File: config.mk
export PLATFORM = ihp-sg13g2
export DESIGN_NAME = qam_word_reader
export DESIGN_NICKNAME = d
export VERILOG_FILES = /design/src/rtl/qam_word_reader.sv
export SDC_FILE = /design/constraint.sdc
export NUM_CORES = 1
export LEC_CHECK = 0
export ABC_AREA = 1
export BUFFER_PORTS_ARGS = -buffer_cell sg13g2_buf_2
export CELL_PAD_IN_SITES_DETAIL_PLACEMENT = 1
export CELL_PAD_IN_SITES_GLOBAL_PLACEMENT = 2
export CORE_UTILIZATION = 40
export DETAILED_ROUTE_END_ITERATION = 12
export PLACE_DENSITY = 0.91
export SETUP_SLACK_MARGIN = 0.02
export SLEW_MARGIN = 30
export SYNTH_ARGS = -nofsm -noshare
export SYNTH_HDL_FRONTEND = slang
export SYNTH_SLANG_ARGS = --single-unit
File: constraint.sdc
create_clock -name CLK -period 16.65 [get_ports CLK]
set_clock_uncertainty 0.05 [all_clocks]
set_input_delay 3.33 -clock CLK [delete_from_list [all_inputs] [get_ports CLK]]
set_output_delay 3.33 -clock CLK [all_outputs]
set_load 0.01 [all_outputs]
File: src/rtl/qam_word_reader.sv
// Source-side buffer for the 16-QAM transmit path: packs 32-bit host writes
// MSB-first into 128-bit words and holds them in a show-ahead FIFO for the mapper.
module qam_word_reader #(
    parameter int DEPTH = 4,
    parameter int CW    = 3
) (
    input  logic           CLK,
    input  logic           RST,
    input  logic           ce,
    input  logic           flush,
    input  logic           wr_en,
    input  logic [31:0]    wr_data,
    output logic           wr_ready,
    input  logic           reader_en,
    output logic [127:0]   reader_data,
    output logic           valid_o,
    output logic [CW-1:0]  count,
    output logic [1:0]     lane,
    output logic           overflow,
    output logic           underflow
);

    localparam int PW = $clog2(DEPTH);

    // Handshakes: a host lane transfers on an edge with ce && wr_en && wr_ready;
    // a word leaves on an edge with ce && reader_en && valid_o. Requests made
    // without the matching ready/valid are dropped and raise the sticky flag.
    logic [127:0]  r_mem [DEPTH];
    logic [95:0]   r_partial;
    logic [PW-1:0] r_wr_ptr;
    logic [PW-1:0] r_rd_ptr;
    logic [CW-1:0] r_count;
    logic [1:0]    r_lane;
    logic          r_overflow;
    logic          r_underflow;

    logic w_full;
    logic w_empty;
    logic w_accept;
    logic w_push;
    logic w_pop;

    assign w_full   = (r_count == CW'(DEPTH));
    assign w_empty  = (r_count == '0);
    assign w_accept = ce && wr_en && !w_full;
    assign w_push   = w_accept && (r_lane == 2'd3);
    assign w_pop    = ce && reader_en && !w_empty;

    assign wr_ready    = !w_full;
    assign valid_o     = !w_empty;
    assign reader_data = r_mem[r_rd_ptr];
    assign count       = r_count;
    assign lane        = r_lane;
    assign overflow    = r_overflow;
    assign underflow   = r_underflow;

    // Memory survives flush so the head shows mem[0] afterwards.
    always_ff @(posedge CLK or posedge RST) begin
        if (RST) begin
            for (int i = 0; i < DEPTH; i++) begin
                r_mem[i] <= '0;
            end
        end else if (!flush && w_push) begin
            r_mem[r_wr_ptr] <= {r_partial, wr_data};
        end
    end

    always_ff @(posedge CLK or posedge RST) begin
        if (RST) begin
            r_partial <= '0;
        end else if (!flush && w_accept) begin
            case (r_lane)
                2'd0:    r_partial[95:64] <= wr_data;
                2'd1:    r_partial[63:32] <= wr_data;
                2'd2:    r_partial[31:0]  <= wr_data;
                default: r_partial        <= r_partial;
            endcase
        end
    end

    always_ff @(posedge CLK or posedge RST) begin
        if (RST) begin
            r_wr_ptr    <= '0;
            r_rd_ptr    <= '0;
            r_count     <= '0;
            r_lane      <= '0;
            r_overflow  <= 1'b0;
            r_underflow <= 1'b0;
        end else if (flush) begin
            r_wr_ptr    <= '0;
            r_rd_ptr    <= '0;
            r_count     <= '0;
            r_lane      <= '0;
            r_overflow  <= 1'b0;
            r_underflow <= 1'b0;
        end else begin
            if (w_accept) begin
                r_lane <= r_lane + 2'd1;
            end
            if (w_push) begin
                r_wr_ptr <= r_wr_ptr + PW'(1);
            end
            if (w_pop) begin
                r_rd_ptr <= r_rd_ptr + PW'(1);
            end
            case ({w_push, w_pop})
                2'b10:   r_count <= r_count + CW'(1);
                2'b01:   r_count <= r_count - CW'(1);
                default: r_count <= r_count;
            endcase
            if (ce && wr_en && w_full) begin
                r_overflow <= 1'b1;
            end
            if (ce && reader_en && w_empty) begin
                r_underflow <= 1'b1;
            end
        end
    end

endmodule

==> impl_metrics.json, run 1 <==
{
  "dp_hpwl_um": 85200,
  "clock.fmax_mhz": 168,
  "cp_top_family": "buffers and inverters",
  "gp_congestion": 0.499,
  "final_hold_viol_count": 0,
  "num_rows": 94,
  "path_cells": "inv_1 -> buf_1 -> buf_1 -> buf_1 -> buf_1 -> buf_1 -> buf_1 -> buf_1 -> buf_1 -> nand2_1 -> a22oi_1 -> buf_2",
  "grt_usage_pct": 9.38,
  "ys_seq_area_share_pct": 58.7,
  "r2r-end": "r_mem[410]",
  "fp.dieH_um": 394,
  "taps": 0,
  "synth_nets": 2949,
  "avgSynthCellArea_um2": 17.8,
  "stdcell_count": 3366,
  "syn2layout_area_growth_pct": 9.11,
  "drt_wl_total_um": 113000,
  "rsz0062_at_grt": "no",
  "min_from": "r_partial[7]",
  "synth-xor-area-share_pct": 0.0281,
  "endpoint_kind": "output port",
  "critical_path_class": "flip-flop to output port",
  "path_common_cell": "buf_1",
  "dr.pass1.iters": 5,
  "status": "finished, violations left",
  "final_area_um2": 56400,
  "cts_sinks": 619,
  "cp_data_required_time_ps": 13270,
  "cts_max_level": 4,
  "dr_total_vias": 21900,
  "vias_per_cell": 6.51,
  "p_total_mw": 3.53,
  "clk_path_buf_depth": 3,
  "worstMarginPinSlew_ps": 545,
  "hold_path_depth": 2,
  "post-route-period-util_pct": 35.8,
  "grt_max_degree": 17,
  "max_stage_delay_ps": 240,
  "fin_setup_tns_ps": 0,
  "r2r_cells": 14,
  "grt_pass1_vias": 23500,
  "synth_common_cells": "830 x nand2_1, 619 x dfrbpq_1, 608 x o21ai_1",
  "max_slew_margin_pct": 78.2,
  "setup_viol": 0,
  "fin_ws_ps": 10690,
  "nets": 3403,
  "fillCellCount": 8516,
  "holdCritPathClass": "flip-flop to flip-flop",
  "io_pins": 175,
  "syn-cell-area_um2": 51700,
  "routedWlPerCell_um": 33.5,
  "synth_compound_area_share_pct": 18.0,
  "p_per_area_nw_per_um2": 62.6,
  "p_leak_nw": 4470,
  "diodes": 0,
  "peakVddDrop_uv": 1100,
  "critical_path_buf_inv_count": 10,
  "dpl_worst_slack_ps": 10810,
  "placed_cells": 3268,
  "synth_cell_types": 23,
  "crit_arrival_ps": 2580,
  "placed_area_um2": 51900,
  "cts_hold_buf": 0,
  "cts_made_buffers": 95,
  "initial_utilization_pct": 40.5,
  "antenna_found_initial": 0,
  "fp.dieW_um": 394,
  "violations": "fanout limit",
  "synth_mux_area_share_pct": 0,
  "postCtsResizedCells": 0,
  "synth_comb_area_leader": "compound AO/OA/AOI/OAI gates",
  "r2r-start": "count[1]",
  "cts_tree": "done",
  "port_buffers": 174,
  "cts_root_buf": "buf_16",
  "ys_ff_latch": 619,
  "die_area_um2": 156000,
  "dr_wl_metal3_um": 52000,
  "core_area_um2": 128000,
  "clk_pin_slew_ps": 20,
  "layout_min_cycle_time_ps": 5960,
  "drc_errors": 0,
  "whs_endpoint": "r_partial[7]",
  "netlist_top_cells_area": "dfrbpq_1 59%, nand2_1 12%, o21ai_1 11%, a21oi_1 4.6%, buf_16 3.7%",
  "clock_latency_ps": 340,
  "drtIter0Drc": 1000,
  "yosysTopAreaCellShare_pct": 58.7,
  "ys.flop_type": "dfrbpq_1",
  "grt_overflow_total": 0,
  "critPathLaunchType": "flip-flop",
  "synthCells": 2911,
  "layout-drive-gt1-share_pct": 9.92,
  "post-synth-top-count-cell": "nand2_1",
  "cp_slowest_cell": "buf_1",
  "synth_simple_gate_area_share_pct": 13.4,
  "cts_setup_buffers": 0,
  "antenna_left": 0,
  "drv_fanout": 1,
  "r2r_slack_ps": 14160,
  "dr_wl_metal4_um": 2620,
  "maxCapViolations": 0,
  "path_max_fanout": 8,
  "metal2_length_um": 58200,
  "drv_slew": 0,
  "synth_top_cell_by_area": "dfrbpq_1",
  "grt_pass1_wl_um": 171000,
  "yosys_warnings": 1
}
## worst max-delay path by stage
stage                            endpoint  slack (ps)  depth (start not counted)        start
final                     reader_data[23]       10690                         12  r_rd_ptr[0]
after global routing      reader_data[37]       10410                         12  r_rd_ptr[0]
after CTS                 reader_data[23]       10660                         12  r_rd_ptr[0]
after detailed placement       r_mem[222]       10810                         11          RST
after global placement         r_mem[219]       10900                         11          RST
after floorplan                  count[0]        2680                          1          RST
## per-layer routing
metal	vias up	share of wire [%]	GRT usage [%]
Metal5	-	0.0089	0
Metal3	251	46	15.7
Metal2	10500	52	21.9
Metal4	6	2.3	0.380
Metal1	11200	-	-
## where the power goes
group	internal (mW)	switching, mW	total, mW
Combinational	0.0289	0.0960	0.125
Clock	0.854	0.441	1.30
Sequential	2.08	0.0188	2.10
## cell usage in the layout (no fill, tap or decap), types with 3 or more instances in the layout
master and n:
nand2_1 830, dfrbpq_1 619, o21ai_1 608, buf_1 416
a21oi_1 260, buf_2 174, inv_1 140, a22oi_1 128
buf_16 98, nand2_2 57, nand3_1 10, nor2_1 7
nor3_1 5, nor2b_1 3
## worst register-to-register path, stage delays in order, from the launching register on
cell and delay [ps]:
dfrbpq_1 210, nor2_2 170, nand2_2 110, nand3_1 120, nor3_2 80, nand2_2 100, buf_1 220, buf_1 280
buf_1 200, buf_1 160, buf_1 170, buf_1 170, buf_1 190, nand2_1 80, o21ai_1 50
## metrics by stage
step,utilization [%],hold WS [ps]
6_report,44.2,237
5_1_grt,44.2,248
4_1_cts,44.2,239
3_5_place_dp,40.7,231
3_3_place_gp,40.7,227
2_1_floorplan,-,216
## area by class of cell
type | instances | area [µm²] | share of cell area [%]
Clock buffer | 98 | 4450 | 7.88
Inverter | 142 | 777 | 1.38
Sequential cell | 619 | 30300 | 53.8
Timing Repair Buffer | 590 | 4600 | 8.15
Multi-Input combinational cell | 1917 | 16200 | 28.8
## cells by family after synthesis
group                     count (synthesis)
buffers and inverters                   375
xor gates and xnor gates                  1
AOI/OAI and AO/OA                       998
DFF                                     619
and+or+nand+nor                         918
## registers in the layout, indices dropped and copies added (netlist names)
name       flops
r_mem        512
r_partial     96
count          3
lane           2
r_rd_ptr       2
r_wr_ptr       2
overflow       1
underflow      1
No activity file was read; power rests on OpenSTA's default activity.
==> run 2: changes to the inputs <==
==> constraint.sdc (replaced) <==
create_clock -name CLK -period 5.7 [get_ports CLK]
set_clock_uncertainty 0.05 [all_clocks]
set_input_delay 1.14 -clock CLK [delete_from_list [all_inputs] [get_ports CLK]]
set_output_delay 1.14 -clock CLK [all_outputs]
set_load 0.01 [all_outputs]
==> run 2 against run 1 <==
  * The run still ends with fanout limit unresolved
  * Non-clock buffer count increased by 4
  * Critical path type unchanged
  * Largest cell class unchanged
  * Final cell count increased by 0.12%
  * Setup slack got worse by 8400 ps
  * Clock power increased to 2.9 times the previous value
  * First-iteration DRC count increased by 17%
  * Hold slack got worse by 1.4 ps
  * Largest power group unchanged
==> impl_metrics.json, run 2 (synthesis results as in run 1) <==
{
  "crit_arrival_ps": 2240,
  "final_core_util_pct": 44.2,
  "fp.dieW_um": 394,
  "swShare_pct": 16.0,
  "layout_common_cells": "830 x nand2_1, 619 x dfrbpq_1, 608 x o21ai_1, 418 x buf_1, 260 x a21oi_1",
  "holdCritPathClass": "flip-flop to flip-flop",
  "worstMarginPinSlew_ps": 758,
  "drtIter0Drc": 1171,
  "max_slew_margin_pct": 69.8,
  "cts_root_buf": "buf_16",
  "grt_use_metal4_pct": 0.116,
  "rsz0062_at_grt": "no",
  "fp.dieH_um": 394,
  "io_pins": 175,
  "initial_utilization_pct": 40.5,
  "p_sw_mw": 1.65,
  "cts_tree": "done",
  "die_area_um2": 156000,
  "num_rows": 94,
  "largest_register": "r_mem",
  "final_hold_viol_count": 0,
  "layout_min_cycle_time_ps": 3430,
  "cp_slowest_cell": "dfrbpq_1",
  "antenna_left": 0,
  "peakVddDrop_uv": 5620,
  "cts_max_level": 4,
  "cp_data_required_time_ps": 4510,
  "grt_pass1_vias": 23400,
  "dr_total_vias": 22100,
  "grt_usage_pct": 9.55,
  "grt_overflow_total": 0,
  "clk_pin_slew_ps": 20,
  "postCtsResizedCells": 0,
  "clock_latency_ps": 340,
  "grt_use_metal2_pct": 23.1,
  "nets": 3407,
  "fin_setup_tns_ps": 0,
  "dr.pass1.iters": 5,
  "max_stage_delay_ps": 210,
  "p_per_area_nw_per_um2": 183,
  "fillCellCount": 8526,
  "maxCapViolations": 0,
  "routedWlPerCell_um": 34.0,
  "path_cells": "buf_1 -> buf_1 -> buf_1 -> buf_1 -> buf_1 -> buf_1 -> buf_1 -> a21oi_1 -> a22oi_1 -> buf_2",
  "drv_fanout": 1,
  "cts_setup_buffers": 0,
  "dp_hpwl_um": 86000,
  "largest_reg_flops": 512,
  "violations": "fanout limit",
  "intPower_mw": 8.67,
  "syn2layout_area_growth_pct": 9.19,
  "taps": 0,
  "diodes": 0,
  "final_common_cell": "nand2_1",
  "port_buffers": 174,
  "critical_path_class": "flip-flop to output port",
  "antenna_found_initial": 0,
  "p_clk_share_pct": 36.9,
  "drt_wl_total_um": 115000,
  "layout-drive-gt1-share_pct": 10.0,
  "cts_hold_buf": 0,
  "p_total_mw": 10.3,
  "path_max_fanout": 8,
  "clock.fmax_mhz": 292,
  "post-route-period-util_pct": 60.2,
  "combPwrFrac_pct": 3.6,
  "clk_path_buf_depth": 3,
  "drv_slew": 0,
  "grt_use_metal3_pct": 15.6,
  "vias_per_cell": 6.57,
  "gp_congestion": 0.501,
  "critPathLaunchType": "flip-flop",
  "cp_top_family": "buffers and inverters",
  "core_area_um2": 128000,
  "p_leak_nw": 4470,
  "pwr-share-seq_pct": 59.5,
  "top_usage_layer": "Metal2",
  "grt_pass1_wl_um": 174000,
  "critical_path_buf_inv_count": 8,
  "grt_max_degree": 17,
  "drc_errors": 0,
  "status": "finished, violations left",
  "cts_sinks": 619,
  "endpoint_kind": "output port",
  "cts_made_buffers": 95,
  "path_common_cell": "buf_1",
  "setup_viol": 0
}
-- run 2: layout make-up --
class                           count  area (µm²)  share of cell area (%)
Inverter                          142         782                    1.39
Clock buffer                       98        4450                    7.88
Multi-Input combinational cell   1917       16200                    28.8
Timing Repair Buffer              594        4630                    8.21
Sequential cell                   619       30300                    53.7
-- run 2: power groups by stage --
| stage | clock network [mW] | logic [mW] | registers (mW) |
|---|---|---|---|
| CTS | 3.82 | 0.378 | 6.14 |
| floorplan | 0 | 0.221 | 6.21 |
| detailed placement | 0 | 0.375 | 6.19 |
| finish | 3.80 | 0.374 | 6.14 |
| global placement | 0 | 0.366 | 6.18 |
| global route | 3.97 | 0.422 | 6.15 |
-- run 2: worst paths after layout --
check,start,to,slack (ps),cells after the start
max reg2reg,count[0],r_mem[164],3340,12
min reg2reg,r_partial[51],r_partial[51],240,2
min in group asynchronous,RST,r_mem[413],1010,2
min,r_partial[51],r_partial[51],240,2
max,r_rd_ptr[0],reader_data[59],2270,10
max in group asynchronous,RST,r_mem[489],3150,8
-- run 2: worst reg2reg max path: stages (launching register included) --
cell	delay, ps
dfrbpq_1	220
nor2_2	100
nand2_2	50
nand3_1	240
nor3_2	200
nand2_2	180
buf_1	160
buf_2	150
buf_1	170
buf_1	190
buf_1	170
buf_1	190
o21ai_1	120
-- run 2: through the flow --
step / std cells / hold WS [ps] / setup WS, ps / cell area (µm²)
after floorplan: 2911 / 216 / 1660 / 51700
after global placement: 3272 / 226 / 2510 / 52000
after detailed placement: 3272 / 231 / 2380 / 52000
after CTS: 3370 / 238 / 2190 / 56400
after global routing: 3370 / 249 / 1940 / 56400
final: 3370 / 235 / 2270 / 56400
-- run 2: routing by layer --
layer   vias up  wire, µm
Metal5        -        61
Metal4        5      2070
Metal3      305     52200
Metal2    10700     60200
Metal1    11200         -
==> run 3: changes to the inputs <==
==> constraint.sdc (replaced) <==
create_clock -name CLK -period 3.5 [get_ports CLK]
set_clock_uncertainty 0.05 [all_clocks]
set_input_delay 0.7 -clock CLK [delete_from_list [all_inputs] [get_ports CLK]]
set_output_delay 0.7 -clock CLK [all_outputs]
set_load 0.01 [all_outputs]
==> run 3 against run 2 <==
  * The flow still finishes with violations (fanout limit)
  * Largest cell class unchanged
  * Count of clock-buffer cells in the layout stayed put
  * Utilization is 0.23 points higher
  * Total power is 63% higher
  * Critical path depth is 1 lower
  * Die area stayed put
  * Hold slack worse by 0.79 ps
  * Setup slack worse by 1600 ps
  * Sequential share of layout area is 0.28 points lower
  * First-iteration DRC count is 5.5% lower
  * Routed wire length is 0.13% lower
  * Global-route usage hardly changed
==> impl_metrics.json, run 3 (synthesis results as in run 1) <==
{
  "dr_total_vias": 22000,
  "pwr-share-seq_pct": 59.6,
  "rsz0062_at_grt": "no",
  "routedWlPerCell_um": 33.7,
  "intPower_mw": 14.1,
  "top_layer_used": "Metal5",
  "register_area_um2": 30300,
  "taps": 0,
  "final_hold_viol_count": 0,
  "vias_per_cell": 6.48,
  "fp.dieH_um": 394,
  "cts_hold_buf": 0,
  "cts_tree": "done",
  "swShare_pct": 15.9,
  "p_clk_share_pct": 36.8,
  "clk_pin_slew_ps": 20,
  "max_stage_delay_ps": 280,
  "cp_slowest_cell": "dfrbpq_1",
  "nets": 3436,
  "multi_input_area_um2": 16200,
  "largest_reg_flops": 512,
  "hold_path_depth": 2,
  "antenna_left": 0,
  "antenna_found_initial": 0,
  "layout_common_cells": "830 x nand2_1, 619 x dfrbpq_1, 608 x o21ai_1, 430 x buf_1, 260 x a21oi_1",
  "violations": "fanout limit",
  "drv_fanout": 1,
  "worstMarginPinSlew_ps": 681,
  "critical_path_buf_inv_count": 7,
  "core_area_um2": 128000,
  "grt_usage_pct": 9.55,
  "cts_max_level": 4,
  "crit_start": "r_rd_ptr[0]",
  "dr_wl_metal4_um": 1560,
  "cts_made_buffers": 95,
  "r2r_cells": 11,
  "cts_setup_buffers": 0,
  "setup_viol": 0,
  "dp_hpwl_um": 86600,
  "syn2layout_area_growth_pct": 9.76,
  "fillCellCount": 8556,
  "cp_data_required_time_ps": 2750,
  "endpoint_kind": "output port",
  "combPwrFrac_pct": 3.6,
  "path_common_cell": "buf_1",
  "path_cells": "buf_1 -> buf_1 -> buf_1 -> buf_1 -> buf_1 -> buf_1 -> a21oi_1 -> a22oi_1 -> buf_2",
  "port_buffers": 174,
  "post-route-period-util_pct": 81.3,
  "cts_sinks": 619,
  "p_leak_nw": 4450,
  "grt_overflow_total": 0,
  "status": "finished, violations left",
  "drv_slew": 0,
  "crit_arrival_ps": 2090,
  "critical_path_class": "flip-flop to output port",
  "drt_wl_total_um": 114000,
  "drc_errors": 0,
  "gp_congestion": 0.499,
  "initial_utilization_pct": 40.5,
  "holdCritPathClass": "flip-flop to flip-flop",
  "whs_endpoint": "r_partial[35]",
  "drtIter0Drc": 1107,
  "peakVddDrop_uv": 4230,
  "layout-drive-gt1-share_pct": 10.4,
  "min_from": "r_partial[35]",
  "grt_max_degree": 17,
  "clock_latency_ps": 340,
  "grt_pass1_wl_um": 173000,
  "die_area_um2": 156000,
  "clock.fmax_mhz": 352,
  "num_rows": 94,
  "path_max_fanout": 8,
  "layout_min_cycle_time_ps": 2840,
  "p_per_area_nw_per_um2": 296,
  "metal2_length_um": 60600,
  "fin_setup_tns_ps": 0,
  "io_pins": 175,
  "cts_root_buf": "buf_16",
  "largest_register": "r_mem",
  "worst_hold_slack_ps": 235,
  "fp.dieW_um": 394,
  "cp_top_family": "buffers and inverters",
  "postCtsResizedCells": 0,
  "r2r-start": "lane[1]",
  "final_common_cell": "nand2_1",
  "grt_pass1_vias": 23300,
  "critPathLaunchType": "flip-flop",
  "dr_wl_metal3_um": 52100,
  "r2r_slack_ps": 1350,
  "diodes": 0,
  "p_sw_mw": 2.67,
  "dr.pass1.iters": 5,
  "max_slew_margin_pct": 72.8,
  "r2r-end": "r_mem[71]",
  "clk_path_buf_depth": 3,
  "maxCapViolations": 0
}
run 3: worst max path at each step:
stage,endpoint,cells past startpoint
2_1_floorplan,count[0],1
3_3_place_gp,r_mem[321],11
3_5_place_dp,r_mem[70],11
4_1_cts,reader_data[61],9
5_1_grt,reader_data[61],9
6_report,reader_data[61],9
run 3: worst register-to-register path, stage by stage (launching register included):
cell,delay (ps)
dfrbpq_1,250
nand2_2,70
inv_1,50
nand3_1,210
nor2_2,100
nand3_1,460
buf_4,240
buf_1,160
buf_1,150
buf_1,130
nand2_1,60
o21ai_1,60
run 3: final cells by class:
| type | instances | share of cell area [%] |
|---|---|---|
| clock buffer | 98 | 7.84 |
| inverter | 142 | 1.39 |
| multi-input combinational | 1917 | 28.6 |
| sequential | 619 | 53.5 |
| timing repair buffer | 623 | 8.67 |
run 3: power by group through the flow:
stage                     combinational [mW]  clock, mW  sequential [mW]
final                                  0.608       6.18             10.0
after detailed placement               0.608          0             10.1
after global routing                   0.687       6.48             10.0
after floorplan                        0.359          0             10.1
after CTS                              0.615       6.22             10.0
after global placement                 0.593          0             10.1
run 3: stage by stage:
step	instances	total power, mW	worst slack (ps)	cell area [µm²]	utilization (%)
floorplan	2911	10.4	1190	51700	-
global placement	3301	10.7	922	52300	41.0
detailed placement	3301	10.7	834	52300	41.0
CTS	3399	16.8	575	56700	44.5
global route	3399	17.2	373	56700	44.5
finish	3399	16.8	655	56700	44.5
run 3: per-layer routing:
metal,GRT usage [%],up-vias
Metal1,-,11200
Metal2,23.1,10600
Metal3,15.7,247
Metal4,0,4
Metal5,0,-
